This run uses the IHP SG13G2 PDK with a modified .lib file. The gates' delay, capacitance and power values were changed, so the results differ from those of the original IHP SG13G2. The other PDK files (.lef, .gds, wire RC) are unchanged.

===== src/rtl/mac_array.sv =====
// N-lane multiply-accumulate engine: pairs independently strobed input/weight vectors and
// emits one dot-product of LEN products per lane. Define MAC_SAT_EN for saturating accumulation.
module mac_array #(
  parameter int unsigned K     = 8,
  parameter int unsigned N     = 4,
  parameter int unsigned LEN   = 16,
  parameter int unsigned ACC_W = 2*K + $clog2(LEN)
) (
  input  logic               clk,
  input  logic               reset,
  input  logic [N*K-1:0]     in,
  input  logic [N*K-1:0]     w,
  input  logic               data_strobe_in,
  input  logic               data_strobe_w,
  input  logic               clear,
  output logic [N*ACC_W-1:0] mac_out,
  output logic               out_valid,
  output logic               ovr_flag,
  output logic               sat_flag
);
  localparam int unsigned P_W   = 2*K;
  localparam int unsigned CNT_W = (LEN > 1) ? $clog2(LEN) : 1;
  localparam logic [CNT_W-1:0] LAST = CNT_W'(LEN - 1);

  logic             in_pend, w_pend;
  logic [N*K-1:0]   in_hold, w_hold;
  logic             prod_valid;
  logic [P_W-1:0]   prod [N];
  logic [ACC_W-1:0] acc [N];
  logic [CNT_W-1:0] count;

  logic             pair_c, in_load_c, w_load_c, ovr_set_c;
  logic             in_pend_nx_c, w_pend_nx_c;
  logic [N*K-1:0]   pair_in_c, pair_w_c;
  logic [P_W-1:0]   prod_nx_c [N];
  logic [ACC_W-1:0] acc_sum_c [N];

  // Operand pairing: a held operand always pairs with the opposite port first.
  always_comb begin
    pair_c       = 1'b0;
    pair_in_c    = in;
    pair_w_c     = w;
    in_pend_nx_c = in_pend;
    w_pend_nx_c  = w_pend;
    in_load_c    = 1'b0;
    w_load_c     = 1'b0;
    ovr_set_c    = 1'b0;
    if (data_strobe_in && data_strobe_w && !in_pend && !w_pend) begin
      pair_c = 1'b1;
    end else if (in_pend && data_strobe_w) begin
      pair_c       = 1'b1;
      pair_in_c    = in_hold;
      in_pend_nx_c = data_strobe_in;
      in_load_c    = data_strobe_in;
    end else if (w_pend && data_strobe_in) begin
      pair_c      = 1'b1;
      pair_w_c    = w_hold;
      w_pend_nx_c = data_strobe_w;
      w_load_c    = data_strobe_w;
    end else begin
      if (data_strobe_in) begin
        in_load_c    = 1'b1;
        in_pend_nx_c = 1'b1;
        ovr_set_c    = in_pend;
      end
      if (data_strobe_w) begin
        w_load_c    = 1'b1;
        w_pend_nx_c = 1'b1;
        ovr_set_c   = ovr_set_c | w_pend;
      end
    end
  end

  always_comb begin
    for (int i = 0; i < N; i++) begin
      prod_nx_c[i] = P_W'(pair_in_c[i*K +: K]) * P_W'(pair_w_c[i*K +: K]);
    end
  end

`ifdef MAC_SAT_EN
  localparam int unsigned S_W = ((ACC_W > P_W) ? ACC_W : P_W) + 1;
  logic [S_W-1:0] sum_c [N];
  logic           sat_hit_c;

  // Saturating add: any bit above ACC_W clamps the lane to all-ones.
  always_comb begin
    sat_hit_c = 1'b0;
    for (int i = 0; i < N; i++) begin
      sum_c[i] = S_W'(acc[i]) + S_W'(prod[i]);
      if (sum_c[i][S_W-1:ACC_W] != '0) begin
        acc_sum_c[i] = '1;
        sat_hit_c    = 1'b1;
      end else begin
        acc_sum_c[i] = sum_c[i][ACC_W-1:0];
      end
    end
  end

  always_ff @(posedge clk or negedge reset) begin
    if (!reset) begin
      sat_flag <= 1'b0;
    end else if (clear) begin
      sat_flag <= 1'b0;
    end else if (prod_valid && sat_hit_c) begin
      sat_flag <= 1'b1;
    end
  end
`else
  always_comb begin
    for (int i = 0; i < N; i++) begin
      acc_sum_c[i] = acc[i] + ACC_W'(prod[i]);
    end
  end

  assign sat_flag = 1'b0;
`endif

  // Pairing holds, product stage and accumulator/result stage.
  always_ff @(posedge clk or negedge reset) begin
    if (!reset) begin
      in_pend    <= 1'b0;
      w_pend     <= 1'b0;
      in_hold    <= '0;
      w_hold     <= '0;
      prod_valid <= 1'b0;
      count      <= '0;
      mac_out    <= '0;
      out_valid  <= 1'b0;
      ovr_flag   <= 1'b0;
      for (int i = 0; i < N; i++) begin
        prod[i] <= '0;
        acc[i]  <= '0;
      end
    end else if (clear) begin
      in_pend    <= 1'b0;
      w_pend     <= 1'b0;
      prod_valid <= 1'b0;
      count      <= '0;
      out_valid  <= 1'b0;
      ovr_flag   <= 1'b0;
      for (int i = 0; i < N; i++) begin
        acc[i] <= '0;
      end
    end else begin
      in_pend    <= in_pend_nx_c;
      w_pend     <= w_pend_nx_c;
      ovr_flag   <= ovr_flag | ovr_set_c;
      prod_valid <= pair_c;
      out_valid  <= 1'b0;
      if (in_load_c) in_hold <= in;
      if (w_load_c)  w_hold  <= w;
      if (pair_c) begin
        for (int i = 0; i < N; i++) begin
          prod[i] <= prod_nx_c[i];
        end
      end
      if (prod_valid) begin
        if (count == LAST) begin
          count     <= '0;
          out_valid <= 1'b1;
          for (int i = 0; i < N; i++) begin
            mac_out[i*ACC_W +: ACC_W] <= acc_sum_c[i];
            acc[i]                    <= '0;
          end
        end else begin
          count <= count + CNT_W'(1);
          for (int i = 0; i < N; i++) begin
            acc[i] <= acc_sum_c[i];
          end
        end
      end
    end
  end

endmodule


===== config.mk =====
export PLATFORM = ihp-sg13g2
export DESIGN_NAME = mac_array
export DESIGN_NICKNAME = d
export VERILOG_FILES = /design/src/rtl/mac_array.sv
export SDC_FILE = /design/constraint.sdc
export NUM_CORES = 1
export LEC_CHECK = 0
export ABC_CLOCK_PERIOD_IN_PS = 2700
export BUFFER_PORTS_ARGS = -buffer_cell sg13g2_buf_2
export CAP_MARGIN = 10
export CORE_ASPECT_RATIO = 0.6
export CORE_MARGIN = 22
export CORE_UTILIZATION = 57
export CTS_CLUSTER_SIZE = 5
export DETAILED_ROUTE_END_ITERATION = 7
export LIB_FILES = /design/modified/sg13g2_stdcell_typ_1p20V_25C.lib
export MAX_ROUTING_LAYER = Metal4
export PLACE_DENSITY_LB_ADDON = 0.12
export SETUP_SLACK_MARGIN = 0.05
export SLEW_MARGIN = 10
export SYNTH_ARGS = -nofsm -noshare
export SYNTH_HDL_FRONTEND = slang
export SYNTH_SLANG_ARGS = --single-unit

===== constraint.sdc =====
create_clock -name clk -period 2.7 [get_ports clk]
set_input_delay 0.135 -clock clk [delete_from_list [all_inputs] [get_ports clk]]
set_output_delay 0.135 -clock clk [all_outputs]
set_load 0.05 [all_outputs]

===== ihp-sg13g2_excerpts/config.mk =====
# Some lines of ihp-sg13g2/config.mk
# A value set with ?= is a default, which the design's own settings replace.
export DONT_USE_CELLS += \
sg13g2_lgcp_1 \
sg13g2_sighold \
sg13g2_slgcp_1 \
sg13g2_dfrbp_2
export IO_PLACER_V ?= Metal2
export IO_PLACER_H ?= Metal3
export CORE_MARGIN ?= 17.5
export PLACE_DENSITY ?= 0.65
export MIN_ROUTING_LAYER    ?= Metal2
export MAX_ROUTING_LAYER    ?= Metal5

===== ihp-sg13g2_excerpts/tech.lef =====
# Some lines of ihp-sg13g2/lef/sg13g2_tech.lef
LAYER Metal1
  TYPE ROUTING ;
  DIRECTION HORIZONTAL ;
  PITCH 0.42 ;
  WIDTH 0.16 ;
END Metal1
LAYER Metal2
  TYPE ROUTING ;
  DIRECTION VERTICAL ;
  PITCH 0.48 ;
  WIDTH 0.20 ;
END Metal2
LAYER Metal3
  TYPE ROUTING ;
  DIRECTION HORIZONTAL ;
  PITCH 0.42 ;
  WIDTH 0.20 ;
END Metal3
LAYER Metal4
  TYPE ROUTING ;
  DIRECTION VERTICAL ;
  PITCH 0.48 ;
  WIDTH 0.20 ;
END Metal4
LAYER Metal5
  TYPE ROUTING ;
  DIRECTION HORIZONTAL ;
  PITCH 0.42 ;
  WIDTH 0.20 ;
END Metal5
# Some lines of ihp-sg13g2/lef/sg13g2_stdcell.lef
SITE CoreSite
  CLASS CORE ;
  SIZE 0.48 BY 3.78 ;
END CoreSite

===== ihp-sg13g2_excerpts/setRC.tcl =====
# Some lines of ihp-sg13g2/setRC.tcl
# kohm/um and pF/um, for estimates until the routed wires are extracted.
set_layer_rc -layer Metal2 -resistance 2.53519E-03 -capacitance 1.69121E-04
set_layer_rc -layer Metal3 -resistance 1.54329E-03 -capacitance 1.82832E-04
set_layer_rc -layer Metal4 -resistance 6.31424E-04 -capacitance 1.66454E-04
set_layer_rc -layer Metal5 -resistance 6.84051E-04 -capacitance 8.57431E-05
set_wire_rc -signal -resistance 2.07259E-03 -capacitance 1.73072E-04
set_wire_rc -clock -resistance 2.48603E-03 -capacitance 1.44812E-04

===== ihp-sg13g2_excerpts/modified/cells.lib =====
/* modified .lib (not the original values) */
/* Excerpt of the modified library that the flow read. It holds, for a selection of cell families,
   the type with the most instances after synthesis of run 1. It also covers part of the worst setup
   path after layout of run 1. Some of that path's arcs have their delay table, with only the index
   points near the path's slews and loads. Where several tables fit an arc's edges, the slowest sets
   its delay; tables that set no delay on this path are left out. The other tables are samples, cut
   to their first index points. Everything else is left out. */
/* /design/modified/sg13g2_stdcell_typ_1p20V_25C.lib (modified) */
library (sg13g2_stdcell_typ_1p20V_25C) {
  delay_model : table_lookup;
  capacitive_load_unit (1,pf);
  leakage_power_unit : "1pW";
  time_unit : "1ns";
  voltage_unit : "1V";
  input_threshold_pct_fall : 50;
  input_threshold_pct_rise : 50;
  nom_voltage : 1.2;
  output_threshold_pct_fall : 50;
  output_threshold_pct_rise : 50;
  slew_lower_threshold_pct_fall : 20;
  slew_lower_threshold_pct_rise : 20;
  slew_upper_threshold_pct_fall : 80;
  slew_upper_threshold_pct_rise : 80;
  power_lut_template (POWER_7x7ds1) {
    variable_1 : input_transition_time;
    variable_2 : total_output_net_capacitance;
  }
  lu_table_template (TIMING_DELAY_7x7ds1) {
    variable_1 : input_net_transition;
    variable_2 : total_output_net_capacitance;
  }
  power_lut_template (passive_POWER_7x1ds1) {
    variable_1 : input_transition_time;
  }
  cell (sg13g2_a21oi_1) {
    area : 9.072;
    cell_leakage_power : 81.2787;
    pin (Y) {
      direction : "output";
      function : "!((A1*A2)+B1)";
      timing () {
        related_pin : "A1";
        timing_sense : negative_unate;
        timing_type : combinational;
        cell_rise (TIMING_DELAY_7x7ds1) {
          index_1 ("0.0186, 0.0966, 0.174");
          index_2 ("0.001, 0.0234, 0.039");
          values ( \
            "0.0445647, 0.169768, 0.255299", \
            "0.0690154, 0.200604, 0.286538", \
            "0.0823998, 0.226529, 0.313557" \
          );
        }
      }
    }
    pin (A1) {
      direction : "input";
      capacitance : 0.00289336;
    }
    pin (A2) {
      direction : "input";
      capacitance : 0.00292751;
    }
    pin (B1) {
      direction : "input";
      capacitance : 0.00276316;
    }
  }
  cell (sg13g2_and2_1) {
    area : 9.072;
    cell_leakage_power : 166.508;
    pin (X) {
      direction : "output";
      function : "(A*B)";
    }
    pin (A) {
      direction : "input";
      capacitance : 0.00256799;
    }
    pin (B) {
      direction : "input";
      capacitance : 0.00256148;
    }
  }
  cell (sg13g2_and2_2) {
    area : 10.8864;
    pin (X) {
      direction : "output";
      function : "(A*B)";
      timing () {
        related_pin : "A";
        timing_sense : positive_unate;
        timing_type : combinational;
        cell_rise (TIMING_DELAY_7x7ds1) {
          index_1 ("0.0186, 0.0966");
          index_2 ("0.001, 0.0468, 0.078");
          values ( \
            "0.0804391, 0.156709, 0.199838", \
            "0.116073, 0.193168, 0.236296" \
          );
        }
      }
    }
    pin (A) {
      direction : "input";
      capacitance : 0.00256403;
    }
    pin (B) {
      direction : "input";
      capacitance : 0.00257875;
    }
  }
  cell (sg13g2_buf_1) {
    area : 7.2576;
    cell_leakage_power : 91.5631;
    pin (X) {
      direction : "output";
      function : "A";
    }
    pin (A) {
      direction : "input";
      capacitance : 0.0024671;
    }
  }
  cell (sg13g2_buf_2) {
    area : 9.072;
    pin (X) {
      direction : "output";
      function : "A";
      timing () {
        related_pin : "A";
        timing_sense : positive_unate;
        timing_type : combinational;
        cell_fall (TIMING_DELAY_7x7ds1) {
          index_1 ("0.0186, 0.0966");
          index_2 ("0.001, 0.0468");
          values ( \
            "0.0586058, 0.117665", \
            "0.0934356, 0.153743" \
          );
        }
      }
    }
    pin (A) {
      direction : "input";
      capacitance : 0.00285499;
    }
  }
  cell (sg13g2_dfrbpq_1) {
    area : 48.9888;
    cell_leakage_power : 357.361;
    pin (Q) {
      direction : "output";
      function : "IQ";
    }
    pin (CLK) {
      direction : "input";
      capacitance : 0.00324053;
      internal_power () {
        rise_power (passive_POWER_7x1ds1) {
          index_1 ("0.0186, 0.0966");
          values ( \
            "0.0122619, 0.0118332" \
          );
        }
      }
    }
    pin (D) {
      direction : "input";
      capacitance : 0.00166096;
    }
    pin (RESET_B) {
      direction : "input";
      capacitance : 0.00595139;
    }
    ff (IQ,IQN) {
      clear : "RESET_B'";
      clocked_on : "CLK";
      next_state : "D";
    }
  }
  cell (sg13g2_dfrbpq_2) {
    area : 50.8032;
    pin (Q) {
      direction : "output";
      function : "IQ";
      timing () {
        related_pin : "CLK";
        timing_sense : non_unate;
        timing_type : rising_edge;
        cell_rise (TIMING_DELAY_7x7ds1) {
          index_1 ("0.0186, 0.0966");
          index_2 ("0.001, 0.0468");
          values ( \
            "0.174178, 0.248815", \
            "0.213229, 0.287856" \
          );
        }
      }
    }
    pin (CLK) {
      direction : "input";
      capacitance : 0.0032515;
    }
    pin (D) {
      direction : "input";
      capacitance : 0.00166524;
    }
    pin (RESET_B) {
      direction : "input";
      capacitance : 0.00600294;
    }
    ff (IQ,IQN) {
      clear : "RESET_B'";
      clocked_on : "CLK";
      next_state : "D";
    }
  }
  cell (sg13g2_inv_1) {
    area : 5.4432;
    cell_leakage_power : 83.1642;
    pin (Y) {
      direction : "output";
      function : "!(A)";
      timing () {
        related_pin : "A";
        timing_sense : negative_unate;
        timing_type : combinational;
        cell_rise (TIMING_DELAY_7x7ds1) {
          index_1 ("0.0186, 0.0966, 0.174");
          index_2 ("0.001, 0.0234, 0.039");
          values ( \
            "0.0234438, 0.0967825, 0.146076", \
            "0.0454101, 0.145212, 0.19647", \
            "0.0563836, 0.183574, 0.24081" \
          );
        }
      }
    }
    pin (A) {
      direction : "input";
      capacitance : 0.0031542;
    }
  }
  cell (sg13g2_mux2_1) {
    area : 18.144;
    cell_leakage_power : 293.143;
    pin (X) {
      direction : "output";
      function : "(!S*A0)+(S*A1)";
      timing () {
        related_pin : "A0";
        timing_sense : positive_unate;
        timing_type : combinational;
        cell_rise (TIMING_DELAY_7x7ds1) {
          index_1 ("0.0186, 0.0966, 0.174");
          index_2 ("0.001, 0.0234, 0.039");
          values ( \
            "0.0629876, 0.119291, 0.154682", \
            "0.0913016, 0.14787, 0.183338", \
            "0.110569, 0.16785, 0.203431" \
          );
        }
      }
    }
    pin (A0) {
      direction : "input";
      capacitance : 0.00347569;
    }
    pin (A1) {
      direction : "input";
      capacitance : 0.00360576;
    }
    pin (S) {
      direction : "input";
      capacitance : 0.00631289;
    }
  }
  cell (sg13g2_nand2_1) {
    area : 7.2576;
    cell_leakage_power : 66.6214;
    pin (Y) {
      direction : "output";
      function : "!(A*B)";
      timing () {
        related_pin : "A";
        timing_sense : negative_unate;
        timing_type : combinational;
        cell_fall (TIMING_DELAY_7x7ds1) {
          index_1 ("0.0186, 0.0966");
          index_2 ("0.001, 0.0234, 0.039");
          values ( \
            "0.0205015, 0.0844166, 0.12776", \
            "0.0359932, 0.112607, 0.15652" \
          );
        }
      }
    }
    pin (A) {
      direction : "input";
      capacitance : 0.00245304;
    }
    pin (B) {
      direction : "input";
      capacitance : 0.0025314;
    }
  }
  cell (sg13g2_nor2_1) {
    area : 7.2576;
    cell_leakage_power : 62.1926;
    pin (Y) {
      direction : "output";
      function : "!(A+B)";
      timing () {
        related_pin : "A";
        timing_sense : negative_unate;
        timing_type : combinational;
        cell_rise (TIMING_DELAY_7x7ds1) {
          index_1 ("0.0186, 0.0966, 0.174");
          index_2 ("0.001, 0.0234, 0.039");
          values ( \
            "0.0381726, 0.157354, 0.239053", \
            "0.0597056, 0.185676, 0.26765", \
            "0.0714059, 0.210388, 0.293408" \
          );
        }
      }
    }
    pin (A) {
      direction : "input";
      capacitance : 0.00273661;
    }
    pin (B) {
      direction : "input";
      capacitance : 0.00262715;
    }
  }
  cell (sg13g2_o21ai_1) {
    area : 9.072;
    cell_leakage_power : 106.378;
    pin (Y) {
      direction : "output";
      function : "!((A1+A2)*B1)";
      timing () {
        related_pin : "A2";
        timing_sense : negative_unate;
        timing_type : combinational;
        cell_fall (TIMING_DELAY_7x7ds1) {
          index_1 ("0.0186, 0.0966, 0.174");
          index_2 ("0.001, 0.0234, 0.039");
          values ( \
            "0.0377495, 0.128326, 0.189946", \
            "0.060063, 0.161991, 0.224407", \
            "0.0722604, 0.189746, 0.25512" \
          );
        }
      }
      internal_power () {
        related_pin : "B1";
        rise_power (POWER_7x7ds1) {
          index_1 ("0.0186, 0.0966, 0.174");
          index_2 ("0.001, 0.0234, 0.039");
          values ( \
            "0.00212315, 0.002767, 0.00275744", \
            "0.00193088, 0.00247109, 0.00251995", \
            "0.00211677, 0.00228974, 0.00246069" \
          );
        }
      }
    }
    pin (A1) {
      direction : "input";
      capacitance : 0.00350641;
    }
    pin (A2) {
      direction : "input";
      capacitance : 0.00347422;
    }
    pin (B1) {
      direction : "input";
      capacitance : 0.00333802;
    }
  }
  cell (sg13g2_or2_1) {
    area : 9.072;
    cell_leakage_power : 158.555;
    pin (X) {
      direction : "output";
      function : "(A+B)";
      timing () {
        related_pin : "A";
        timing_sense : positive_unate;
        timing_type : combinational;
        cell_rise (TIMING_DELAY_7x7ds1) {
          index_1 ("0.0186, 0.0966, 0.174");
          index_2 ("0.001, 0.0234");
          values ( \
            "0.0445297, 0.0966494", \
            "0.073889, 0.126422", \
            "0.0928226, 0.146043" \
          );
        }
      }
    }
    pin (A) {
      direction : "input";
      capacitance : 0.00306125;
    }
    pin (B) {
      direction : "input";
      capacitance : 0.00284843;
    }
  }
  cell (sg13g2_tielo) {
    area : 7.2576;
    cell_leakage_power : 51.4847;
    pin (L_LO) {
      direction : "output";
      function : "0";
    }
  }
  cell (sg13g2_xnor2_1) {
    area : 14.5152;
    cell_leakage_power : 245.406;
    pin (Y) {
      direction : "output";
      function : "!(A^B)";
      timing () {
        related_pin : "A";
        timing_sense : positive_unate;
        timing_type : combinational;
        when : "B";
        cell_rise (TIMING_DELAY_7x7ds1) {
          index_1 ("0.174, 0.3294");
          index_2 ("0.001, 0.0234, 0.039");
          values ( \
            "0.143871, 0.224456, 0.274642", \
            "0.1791, 0.262231, 0.312442" \
          );
        }
      }
      internal_power () {
        related_pin : "B";
        rise_power (POWER_7x7ds1) {
          index_1 ("0.0186, 0.0966, 0.174");
          index_2 ("0.001, 0.0234, 0.039");
          values ( \
            "0.00922741, 0.00918906, 0.00897971", \
            "0.00883627, 0.00901914, 0.0089747", \
            "0.00884274, 0.00903531, 0.00897152" \
          );
        }
      }
    }
    pin (A) {
      direction : "input";
      capacitance : 0.00579044;
    }
    pin (B) {
      direction : "input";
      capacitance : 0.00524096;
    }
  }
}

The following results are with the modified .lib, not the original.
Cells and area after synthesis of run 1, for the excerpt's cell types.
Instances and area: nand2_1 (count 528, total area 3832.0 um^2); o21ai_1 (count 433, total area 3928.2 um^2); xnor2_1 (count 371, total area 5385.1 um^2); buf_1 (count 316, total area 2293.4 um^2); a21oi_1 (count 307, total area 2785.1 um^2); dfrbpq_1 (count 297, total area 14549.7 um^2); nor2_1 (count 251, total area 1821.7 um^2); inv_1 (count 96, total area 522.5 um^2); mux2_1 (count 90, total area 1633.0 um^2); and2_1 (count 81, total area 734.8 um^2); or2_1 (count 59, total area 535.2 um^2); buf_2 (count 45, total area 408.2 um^2); and2_2 (count 1, total area 10.9 um^2); tielo (count 1, total area 7.3 um^2); types not in the excerpt (23) (count 851, total area 10517.4 um^2); all cells (count 3727, total area 48964.5 um^2).

Slew, load and delay along the final worst setup path of run 1. Loads are pin plus wire capacitance. Wire resistance can move a delay away from a plain table lookup.

Kind: register to register. Launch clock arrival: 0.3040 ns.

Arcs: dfrbpq_2 (timing arc CLK to Q, edges rise to rise, input wire delay 0.0000 ns, input slew 0.0212 ns, fanout 4, load capacitance 0.0233 pF, arc delay 0.2118 ns); and2_2 (timing arc A to X, edges rise to rise, input wire delay 0.0001 ns, input slew 0.0614 ns, fanout 4, load capacitance 0.0246 pF, arc delay 0.1393 ns); buf_8 (timing arc A to X, edges rise to rise, input wire delay 0.0005 ns, input slew 0.0650 ns, fanout 5, load capacitance 0.0474 pF, arc delay 0.0922 ns); buf_2 (timing arc A to X, edges rise to rise, input wire delay 0.0016 ns, input slew 0.0359 ns, fanout 1, load capacitance 0.0222 pF, arc delay 0.0929 ns); buf_16 (timing arc A to X, edges rise to rise, input wire delay 0.0005 ns, input slew 0.0532 ns, fanout 4, load capacitance 0.0342 pF, arc delay 0.0758 ns); o21ai_1 (timing arc A2 to Y, edges rise to fall, input wire delay 0.0014 ns, input slew 0.0228 ns, fanout 2, load capacitance 0.0124 pF, arc delay 0.0854 ns); buf_2 (timing arc A to X, edges fall to fall, input wire delay 0.0001 ns, input slew 0.0851 ns, fanout 3, load capacitance 0.0198 pF, arc delay 0.1128 ns); buf_1 (timing arc A to X, edges fall to fall, input wire delay 0.0003 ns, input slew 0.0418 ns, fanout 2, load capacitance 0.0148 pF, arc delay 0.0927 ns); nand2_2 (timing arc B to Y, edges fall to rise, input wire delay 0.0001 ns, input slew 0.0521 ns, fanout 3, load capacitance 0.0275 pF, arc delay 0.0525 ns); nand2_1 (timing arc A to Y, edges rise to fall, input wire delay 0.0004 ns, input slew 0.0501 ns, fanout 2, load capacitance 0.0095 pF, arc delay 0.0528 ns); o21ai_1 (timing arc A1 to Y, edges fall to rise, input wire delay 0.0001 ns, input slew 0.0473 ns, fanout 3, load capacitance 0.0199 pF, arc delay 0.2020 ns); xnor2_1 (timing arc A to Y, edges rise to rise, input wire delay 0.0004 ns, input slew 0.2144 ns, fanout 1, load capacitance 0.0038 pF, arc delay 0.1632 ns); [... 8 more ...]; buf_1 (timing arc A to X, edges rise to rise, input wire delay 0.0001 ns, input slew 0.0299 ns, fanout 1, load capacitance 0.0031 pF, arc delay 0.0581 ns); buf_1 (timing arc A to X, edges rise to rise, input wire delay 0.0000 ns, input slew 0.0220 ns, fanout 1, load capacitance 0.0089 pF, arc delay 0.0714 ns); buf_1 (timing arc A to X, edges rise to rise, input wire delay 0.0002 ns, input slew 0.0432 ns, fanout 1, load capacitance 0.0067 pF, arc delay 0.0738 ns); buf_1 (timing arc A to X, edges rise to rise, input wire delay 0.0001 ns, input slew 0.0354 ns, fanout 1, load capacitance 0.0048 pF, arc delay 0.0653 ns); buf_1 (timing arc A to X, edges rise to rise, input wire delay 0.0001 ns, input slew 0.0283 ns, fanout 1, load capacitance 0.0035 pF, arc delay 0.0588 ns); buf_1 (timing arc A to X, edges rise to rise, input wire delay 0.0000 ns, input slew 0.0236 ns, fanout 1, load capacitance 0.0081 pF, arc delay 0.0696 ns); buf_1 (timing arc A to X, edges rise to rise, input wire delay 0.0001 ns, input slew 0.0399 ns, fanout 1, load capacitance 0.0077 pF, arc delay 0.0752 ns); buf_1 (timing arc A to X, edges rise to rise, input wire delay 0.0001 ns, input slew 0.0389 ns, fanout 1, load capacitance 0.0078 pF, arc delay 0.0751 ns); buf_1 (timing arc A to X, edges rise to rise, input wire delay 0.0001 ns, input slew 0.0394 ns, fanout 1, load capacitance 0.0037 pF, arc delay 0.0639 ns); nand2_1 (timing arc B to Y, edges rise to fall, input wire delay 0.0000 ns, input slew 0.0246 ns, fanout 1, load capacitance 0.0087 pF, arc delay 0.0471 ns); xnor2_1 (timing arc A to Y, edges fall to fall, input wire delay 0.0001 ns, input slew 0.0408 ns, fanout 1, load capacitance 0.0066 pF, arc delay 0.1214 ns); o21ai_1 (timing arc A2 to Y, edges fall to rise, input wire delay 0.0001 ns, input slew 0.0672 ns, fanout 1, load capacitance 0.0043 pF, arc delay 0.0965 ns).

Arrival time: 3.4269 ns. Data required time: 2.8647 ns. Path slack: -0.5622 ns.

The following results are with the modified .lib, not the original.
==> out/metrics.cfg, run 1 <==
[layout]
antenna_cells = 0
syn2layout_area_growth_pct = 27.5
fillCellCount = 3902
final_nets = 5014
drive_gt1_share_pct = 11.6
final_core_util_pct = 74.0

[floorplan]
n_tap_cell = 0
core-area_mm2 = 0.0844
pin_count = 152
die_h_um = 271
rows = 59
die_w_um = 422
die_area_mm2 = 0.114
initial_core_util_pct = 58.0

[yosys]
yosys.area.top_type = dfrbpq_1
synth_seq_area_share_pct = 29.7
synth_comb_area_leader = simple AND/OR/NAND/NOR gates
netlist_top_cells_count = 528 x nand2_1, 433 x o21ai_1, 371 x xnor2_1, 316 x buf_1, 307 x a21oi_1
synth_top_area_share_pct = 29.7
syn_nets = 3796
synth_seq_cells = 297
synthCells = 3727
yosysWarningCount = 1
synth_xor_xnor_area_share_pct = 15.0
yosysMostFrequentCell = nand2_1
synth_mux_area_share_pct = 3.33
synth_compound_area_share_pct = 21.4
synth_cell_type_count = 37
synth_area_leaders = dfrbpq_1 30%, xnor2_1 11%, o21ai_1 8.0%
ys.flop_type = dfrbpq_1
synth-simple-area-share_pct = 22.0
syn_area_mm2 = 0.0490
avgSynthCellArea_um2 = 13.1

[sta]
worstMarginPinSlew_ns = 0.647
rsz0062_at_grt = true
fin_skew_ns = 0.0120
drv_fanout = 1
maxSlewViolCount = 0
setup_viol = 31
holdWs_ns = 0.0327
tns_ns = -9.73
min_period_ns = 3.26
worst_slack_ns = -0.562
clock.fmax_mhz = 307
slew_headroom_pct = 74.2
hold_violations = 0
fin_crit_sh_pct = 121

[route]
num_vias = 31000
drc_errors = 0
postRouteAntennaNets = 0
dr.pass1.iters = 6
wl_um = 125000
avgViaCountPerCell = 6.26
drtIter0Drc = 2493
routedWlPerCell_um = 25.2

[clock_network]
cts_root_buf = buf_16
cts_inserted_buffers = 77
clock_latency_ns = 0.31
clock_path_buffers = 3
clkTransAtPathRegs_ns = 0.02
htree_num_levels = 4
cts_tree = built
cts_sinks = 297

[setup_path]
critPathCaptureType = flip-flop
cp_common_cell = buf_1
critical_path_class = flip-flop to flip-flop
start_kind = flip-flop
cp_max_fo = 5
cp.arrival_ns = 3.43
slowest_delay_ns = 0.21
required_ns = 2.86
cp_slowest_cell = dfrbpq_2

[power_and_ir_drop]
clockPowerShare_pct = 30.8
internal_power_w = 0.0180
comb_power_share_pct = 36.3
p_leak_nw = 1600
p_seq_share_pct = 32.8
p_sw_w = 0.00690
p_sw_share_pct = 27.7
total_power_w = 0.0249
cellPowerDensity_mw_per_mm2 = 399
vdd_drop_max_mv = 14.9

[global_routing]
grt_pass1_vias = 29200
grt_pass1_wl_um = 191000
grt-ovfl-total = 0
antenna_found_initial = 0
grt_start_max_net_pins = 17
grtUsageTotal_pct = 18.7

[placed_design]
dp_hpwl_um = 95600
gp_routability_congestion = 0.674
io_buffers = 150

[min_path]
hp-class = primary input to flip-flop

[run_status]
violations = fanout limit, setup timing
status = finished with violations

[flow_run]
drv_cap = 0

## registers in the layout (all words and copies together), names as in the netlist
| register | flops |
|---|---|
| acc | 80 |
| count | 4 |
| in_hold | 32 |
| in_pend | 1 |
| mac_out | 80 |
| out_valid | 1 |
| ovr_flag | 1 |
| prod | 64 |
| prod_valid | 1 |
| w_hold | 32 |
| w_pend | 1 |
## critical path: cells and delay by family, from the launching register on
| family | cells | cell delay [ns] |
|---|---|---|
| xor+xnor | 4 | 0.56 |
| compound gates | 4 | 0.51 |
| buf+inv | 18 | 1.43 |
| flops | 1 | 0.21 |
| simple gates | 5 | 0.40 |
## power groups by stage
stage	Sequential, W	Combinational (W)	Clock [W]
6_report	0.00818	0.00904	0.00767
5_1_grt	0.00826	0.00977	0.00790
4_1_cts	0.00816	0.00855	0.00768
3_5_place_dp	0.00820	0.00802	0
3_3_place_gp	0.00816	0.00774	0
2_1_floorplan	0.00802	0.00564	0
## worst paths after layout
check                       startpoint          end  slack, ns  cells past startpoint
setup / recovery               in_pend     prod[39]      -0.56                     31
hold / removal                   w[10]   w_hold[10]       0.03                      2
setup reg to reg               in_pend     prod[39]      -0.56                     31
hold reg to reg            mac_out[49]  mac_out[49]       0.27                      2
max in group asynchronous        reset     prod[14]       1.68                      5
min in group asynchronous        reset      acc[22]       0.10                      1
## per-layer routing
metal / track usage, % / vias to the layer above / wire (um)
Metal1: - / 15200 / -
Metal2: 34.3 / 14100 / 62900
Metal3: 20.2 / 1709 / 50900
Metal4: 1.33 / 0 / 10800
Metal5: - / - / 0
## metrics by stage
step,std cells,setup WS (ns),area [um^2]
after floorplan,3727,-0.213,49300
after global placement,4578,-0.294,55300
after detailed placement,4578,-0.433,55300
after CTS,4881,-0.318,61200
after global routing,4950,-0.749,62400
final,4950,-0.562,62400
## layout make-up
type / count / area [um^2] / area share [%]
clock buffer: 84 / 3710 / 5.95
timing repair buffer: 1542 / 12800 / 20.5
inverter: 96 / 524 / 0.840
multi-input combinational: 2930 / 30800 / 49.4
sequential: 297 / 14600 / 23.3
tie: 1 / 7.26 / 0.0116
## repair_timing
action	in CTS	in global routing
setup buffers	187	124
hold endpoints to repair	34	0
resized for setup	73	116
pin swaps	114	198
hold buffers	33	0
endpoints found under the setup margin	41	70
gates cloned	0	0
## cell families (layout without fill, tap and decap cells)
logic type / Yosys count / after routing
simple gates: 1297 / 1297
xor+xnor: 507 / 507
buf+inv: 499 / 1722
other cells: 1 / 1
mux: 90 / 90
flops: 297 / 297
compound gates: 1036 / 1036
## placed cells by master (no fill, tap or decap), drive strengths merged
| cell | n |
|---|---|
| nand4 | 23 |
| nor2b | 25 |
| xor2 | 136 |
| inv | 96 |
| nor4 | 13 |
| o21ai | 433 |
| nand2 | 532 |
| nor3 | 68 |
| or2 | 59 |
| dlygate4sd3 | 33 |
| and4 | 13 |
| and3 | 44 |
| tielo | 1 |
| a21oi | 329 |
| xnor2 | 371 |
| nand3b | 10 |
| nand2b | 46 |
| mux2 | 90 |
| a21o | 148 |
| and2 | 82 |
| a22oi | 67 |
| or4 | 3 |
| buf | 1593 |
| dfrbpq | 297 |
| nand3 | 112 |
| or3 | 16 |
| nor2 | 251 |
| a221oi | 59 |
Power figures use the tool's default switching activity.
==> inputs of run 2 (changes only) <==
Settings changed: GPL_TIMING_DRIVEN from default to 0.
The following results are with the modified .lib, not the original.
==> run 2 against run 1 <==
Effect of this change: the flow still finishes with violations (fanout limit, setup timing); critical path depth grew 1; clock skew grew 0.011 ns; fmax shrank 8.8%; final area shrank 1.2%; global-route usage grew 2.1 points; first-iteration DRC count grew 4.1%; power grew 0.59%.
==> out/metrics.cfg, run 2 (synthesis gave the netlist of run 1 again) <==
[run_status]
status = finished with violations  ; unchanged
violations = fanout limit, setup timing  ; unchanged

[global_routing]
antenna_found_initial = 0  ; unchanged
metal4_usage_pct = 0.496  ; was 1.33%
grt_pass1_vias = 28700  ; was 29,200
grt_pass1_wl_um = 204000  ; was 191,000 um
busiest_layer = Metal2  ; unchanged
grtUsageTotal_pct = 20.8  ; was 18.7%
grt_start_max_net_pins = 17  ; unchanged
grt-ovfl-total = 0  ; unchanged
globalRoutemetal3Util_pct = 27.0  ; was 20.2%
grtUsagemetal2_pct = 33.4  ; was 34.3%

[floorplan]
n_tap_cell = 0  ; unchanged
die_area_mm2 = 0.114  ; unchanged
core-area_mm2 = 0.0844  ; unchanged
rows = 59  ; unchanged
pin_count = 152  ; unchanged
die_h_um = 271  ; unchanged
die_w_um = 422  ; unchanged
initial_core_util_pct = 58.0  ; unchanged

[setup_path]
critPathCaptureType = flip-flop  ; unchanged
cp.arrival_ns = 3.77  ; was 3.43 ns
rrSetupSlack_ns = -0.88  ; was -0.56 ns
cp_max_fo = 8  ; was 5
r2r-start = w_pend  ; was in_pend
start_kind = flip-flop  ; unchanged
slowest_delay_ns = 0.20  ; was 0.21 ns
critical_path_class = flip-flop to flip-flop  ; unchanged
cp_slowest_cell = xnor2_1  ; was dfrbpq_2
required_ns = 2.89  ; was 2.86 ns
rr_endpoint = prod[29]  ; was prod[39]
r2r_cells = 32  ; was 31

[placed_design]
gp_routability_congestion = 0.666  ; was 0.674
dp_slack_ns = -2.23  ; was -0.433 ns
dp_hpwl_um = 101000  ; was 95,600 um
io_buffers = 147  ; was 150

[clock_network]
cts_root_buf = buf_16  ; unchanged
cts_inserted_buffers = 77  ; unchanged
cts_tree = built  ; unchanged
htree_num_levels = 4  ; unchanged
clkTransAtPathRegs_ns = 0.02  ; about the same
cts_sinks = 297  ; unchanged
clock_latency_ns = 0.32  ; was 0.31 ns
clock_path_buffers = 3  ; unchanged

[route]
drc_errors = 0  ; unchanged
dr.pass1.iters = 5  ; was 6
postRouteAntennaNets = 0  ; unchanged
drtIter0Drc = 2595  ; was 2,493
wl_metal3_um = 67800  ; was 50,900 um
num_vias = 30400  ; was 31,000
routedWlPerCell_um = 30.4  ; was 25.2 um
wl_um = 140000  ; was 125,000 um
drt-metal2-wl_um = 62900  ; about the same
avgViaCountPerCell = 6.59  ; was 6.26
metal4WireLength_um = 9470  ; was 10,800 um

[min_path]
hold_start = in[18]  ; was w[10]
hp-class = primary input to flip-flop  ; unchanged
holdPathStages = 2  ; unchanged
hold_end = in_hold[18]  ; was w_hold[10]

[sta]
tns_ns = -23.36  ; was -9.73 ns
worst_slack_ns = -0.877  ; was -0.562 ns
rsz0062_at_grt = true  ; unchanged
slew_headroom_pct = 83.0  ; was 74.2%
min_period_ns = 3.58  ; was 3.26 ns
drv_fanout = 1  ; unchanged
fin_crit_sh_pct = 132  ; was 121%
maxSlewViolCount = 0  ; unchanged
clock.fmax_mhz = 280  ; was 307 MHz
holdWs_ns = 0.0388  ; was 0.0327 ns
setup_viol = 45  ; was 31
hold_violations = 0  ; unchanged
fin_skew_ns = 0.0232  ; was 0.0120 ns
worstMarginPinSlew_ns = 0.426  ; was 0.647 ns

[layout]
reg_top3 = acc (80), mac_out (80), prod (64)  ; unchanged
syn2layout_area_growth_pct = 25.9  ; was 27.5%
drive_gt1_share_pct = 14.5  ; was 11.6%
mostFrequentLayoutCell = buf_1  ; unchanged
final_cell_mix = 753 x buf_1, 503 x nand2_1, 433 x o21ai_1  ; was 1,168 x buf_1, 517 x nand2_1, 433 x o21ai_1
antenna_cells = 0  ; unchanged
final_nets = 4674  ; was 5,014

[power_and_ir_drop]
vdd_drop_max_mv = 20.8  ; was 14.9 mV
p_leak_nw = 1670  ; was 1600 nW
cellPowerDensity_mw_per_mm2 = 406  ; was 399 mW/mm^2

[flow_run]
drv_cap = 0  ; unchanged

run 2: cell count changes in the layout (fill, tap and decap cells not counted), sizes merged:
cell,delta
dlygate4sd3,+16
buf,-355
run 2: what timing repair did:
action                                  CTS  global route
gates resized for setup                 249           112
hold buffers                             43             6
setup buffers                           346           184
endpoints found under the hold margin    43             6
endpoints found under the setup margin   82            78
pin swaps                               189           197
run 2: how the worst max path moves through the flow:
stage | from | to | slack, ns | cells past startpoint
6_report | w_pend | prod[29] | -0.88 | 32
5_1_grt | w_pend | prod[31] | -1.02 | 30
3_5_place_dp | in_pend | prod[14] | -2.23 | 30
2_1_floorplan | in_pend | prod[45] | -0.21 | 23
3_3_place_gp | reset | prod[42] | -1.80 | 1
4_1_cts | in_pend | prod[14] | -0.72 | 30
run 2: critical path: cells and delay by family (launching register included):
family | cells | cell delay [ns]
flip-flops | 1 | 0.19
AND/OR/NAND/NOR | 6 | 0.49
buffers and inverters | 14 | 1.23
XOR/XNOR | 3 | 0.50
AO/OA/AOI/OAI | 9 | 1.03
run 2: through the flow:
step	util [%]	area (um^2)	std cells	power (W)
2_1_floorplan	-	49300	3727	0.0137
3_3_place_gp	60.0	50600	3874	0.0152
3_5_place_dp	61.5	51800	4040	0.0153
4_1_cts	71.3	60100	4489	0.0243
5_1_grt	73.1	61700	4611	0.0260
6_report	73.1	61700	4611	0.0250
run 2: cell type report:
type	instances	area, um^2
flip-flops and latches	297	14600
tie cells	1	7.26
clock buffers	85	3720
plain buffers	368	3920
multi-input cells	2930	30900
repair buffers	834	7990
inverters	96	523
fillers	3863	22700
run 2: routing by layer:
layer   share of wire [%]  up-vias
Metal4                6.8        0
Metal5                  0        -
Metal1                  -    14500
Metal3                 48     1663
Metal2                 45    14200
run 2: report_power, final:
group	switching, W	internal (W)
combinational	0.00471	0.00457
sequential	0.000381	0.00766
clock	0.00198	0.00575
==> inputs of run 3 (changes only) <==
Settings changed: SETUP_SLACK_MARGIN 0.05 to default.
The following results are with the modified .lib, not the original.
==> run 3 against run 2 <==
Effect of this change: combinational power up 4.3%; sequential power about the same; the run still ends with fanout limit, setup timing unresolved; cell count up 1.6%; critical endpoint is now prod[46]; first-iteration DRC count down 11%; power up 1.5%.
==> out/metrics.cfg, run 3 (synthesis gave the netlist of run 1 again) <==
[route]
drc_errors = 0  ; unchanged
postRouteAntennaNets = 0  ; unchanged
num_vias = 30400  ; about the same
dr.pass1.iters = 5  ; unchanged
routedWlPerCell_um = 29.7  ; was 30.4 um
drtIter0Drc = 2314  ; was 2,595
avgViaCountPerCell = 6.49  ; was 6.59
wl_um = 139000  ; was 140,000 um

[setup_path]
critical_path_class = flip-flop to flip-flop  ; unchanged
cp_common_cell = xnor2_1
cp_max_fo = 6  ; was 8
crit_family = compound AO/OA/AOI/OAI gates  ; was buffers and inverters
cp.arrival_ns = 3.88  ; was 3.77 ns
start_kind = flip-flop  ; unchanged
required_ns = 2.88  ; was 2.89 ns
cp_slowest_cell = o21ai_1  ; was xnor2_1
cp.buffers_inverters = 10  ; was 14
slowest_delay_ns = 0.22  ; was 0.20 ns
critPathCaptureType = flip-flop  ; unchanged

[sta]
fin_crit_sh_pct = 137  ; was 132%
slew_headroom_pct = 83.2  ; was 83.0%
setup_viol = 42  ; was 45
worstMarginPinSlew_ns = 0.422  ; was 0.426 ns
hold_violations = 0  ; unchanged
min_period_ns = 3.70  ; was 3.58 ns
drv_fanout = 1  ; unchanged
clock.fmax_mhz = 270  ; was 280 MHz
rsz0062_at_grt = true  ; unchanged
worst_slack_ns = -1.00  ; was -0.877 ns
fin_skew_ns = 0.0323  ; was 0.0232 ns
maxSlewViolCount = 0  ; unchanged

[power_and_ir_drop]
internal_power_w = 0.0183  ; was 0.0180 W
clockPowerShare_pct = 30.3  ; was 30.8%
p_sw_share_pct = 28.2  ; about the same
vdd_drop_max_mv = 10.8  ; was 20.8 mV
p_leak_nw = 1640  ; was 1670 nW
total_power_w = 0.0254  ; was 0.0250 W
comb_power_share_pct = 38.1  ; was 37.0%
p_seq_share_pct = 31.6  ; was 32.1%
p_sw_w = 0.00717  ; was 0.00707 W
cellPowerDensity_mw_per_mm2 = 407  ; was 406 mW/mm^2

[floorplan]
die_h_um = 271  ; unchanged
pin_count = 152  ; unchanged
core-area_mm2 = 0.0844  ; unchanged
die_area_mm2 = 0.114  ; unchanged
rows = 59  ; unchanged
die_w_um = 422  ; unchanged
initial_core_util_pct = 58.0  ; unchanged
n_tap_cell = 0  ; unchanged

[layout]
final_cell_mix = 823 x buf_1, 501 x nand2_1, 433 x o21ai_1  ; was 753 x buf_1, 503 x nand2_1, 433 x o21ai_1
final_area_mm2 = 0.0625  ; was 0.0617 mm^2
final_cells = 4686  ; was 4,611
syn2layout_area_growth_pct = 27.6  ; was 25.9%
final_nets = 4750  ; was 4,674
regArea_mm2 = 0.0146  ; about the same
multiInputGateArea_mm2 = 0.0310  ; was 0.0309 mm^2
reg_top3 = acc (80), mac_out (80), prod (64)  ; unchanged
mostFrequentLayoutCell = buf_1  ; unchanged
drive_gt1_share_pct = 14.9  ; was 14.5%
final_core_util_pct = 74.1  ; was 73.1%
antenna_cells = 0  ; unchanged
fillCellCount = 3821  ; was 3,863

[placed_design]
io_buffers = 147  ; unchanged
post_dp_cell_area_mm2 = 0.0518  ; about the same
dp_hpwl_um = 101000  ; about the same
gp_routability_congestion = 0.653  ; was 0.666
dp_cells = 4037  ; was 4,040

[global_routing]
grt_start_max_net_pins = 17  ; unchanged
grtUsageTotal_pct = 20.8  ; about the same
grt_pass1_vias = 29400  ; was 28,700
grt-ovfl-total = 0  ; unchanged
grt_pass1_wl_um = 205000  ; was 204,000 um
antenna_found_initial = 0  ; unchanged

[clock_network]
clock_latency_ns = 0.33  ; was 0.32 ns
clkTransAtPathRegs_ns = 0.02  ; about the same
htree_num_levels = 4  ; unchanged
cts_tree = built  ; unchanged
cts_inserted_buffers = 77  ; unchanged
cts_sinks = 297  ; unchanged
clock_path_buffers = 3  ; unchanged
cts_root_buf = buf_16  ; unchanged

[run_status]
violations = fanout limit, setup timing  ; unchanged
status = finished with violations  ; unchanged

[min_path]
hp-class = primary input to flip-flop  ; unchanged

[flow_run]
drv_cap = 0  ; unchanged

run 3: timing repair:
action                                  CTS  global route
hold buffers                             46             2
resized for setup                       276           148
setup buffers                           462           273
endpoints found under the setup margin   72            71
pin swaps                               228           273
hold endpoints to repair                 46             2
run 3: per-stage QoR:
stage               setup WS, ns  TNS, ns  hold WS, ns
CTS                       -0.680   -19.82     0.000810
global placement           -1.78  -500.86        0.264
floorplan                 -0.213    -1.54        0.236
finish                     -1.00   -24.30       0.0362
detailed placement         -2.22   -76.95        0.268
global route               -1.09   -29.84       0.0234
run 3: worst reg2reg max path, stage delays in order (launching register included):
cell and delay (ns):
dfrbpq_2 0.20, buf_8 0.08, and2_2 0.12, buf_16 0.09
buf_16 0.07, o21ai_1 0.21, buf_4 0.17, buf_1 0.09
buf_8 0.08, a21oi_2 0.07, xnor2_1 0.12, xnor2_1 0.18
xnor2_1 0.18, buf_1 0.11, xnor2_1 0.14, buf_1 0.11
o21ai_1 0.22, nand3_1 0.17, and2_1 0.11, a221oi_1 0.15
buf_2 0.12, buf_2 0.07, a21oi_2 0.06, nand2b_1 0.07
a221oi_1 0.22, nor2_1 0.11, xnor2_1 0.15, o21ai_1 0.10
run 3: final timing paths:
kind | startpoint | endpoint | slack [ns] | cells after the start
min in group asynchronous | reset | prod[15] | 0.62 | 3
worst min-delay path | in[5] | in_hold[5] | 0.04 | 2
worst max-delay path | in_pend | prod[46] | -1.00 | 27
worst max register to register | in_pend | prod[46] | -1.00 | 27
worst min register to register | mac_out[31] | mac_out[31] | 0.27 | 2
max in group asynchronous | reset | mac_out[52] | 1.16 | 6
run 3: power by group through the flow:
stage          combinational [W]  clock [W]  sequential [W]
5_1_grt                   0.0104    0.00789         0.00810
2_1_floorplan            0.00564          0         0.00802
3_5_place_dp             0.00728          0         0.00805
3_3_place_gp             0.00706          0         0.00813
6_report                 0.00968    0.00770         0.00805
4_1_cts                  0.00899    0.00767         0.00802
run 3: metal layers:
| layer | part of all wire (%) | global-route usage (%) | wire length, um | vias up |
|---|---|---|---|---|
| Metal1 | - | - | - | 14700 |
| Metal2 | 45 | 32.7 | 61900 | 14100 |
| Metal3 | 48 | 27.1 | 67200 | 1620 |
| Metal4 | 7.1 | 0.919 | 9920 | 0 |
| Metal5 | 0 | - | 0 | - |
run 3: area by class of cell:
type / count / share of cell area, %
Buffer: 343 / 5.66
Clock buffer: 84 / 5.94
Inverter: 96 / 0.836
Multi-Input combinational cell: 2930 / 49.6
Sequential cell: 297 / 23.3
Tie cell: 1 / 0.0116
Timing Repair Buffer: 935 / 14.6
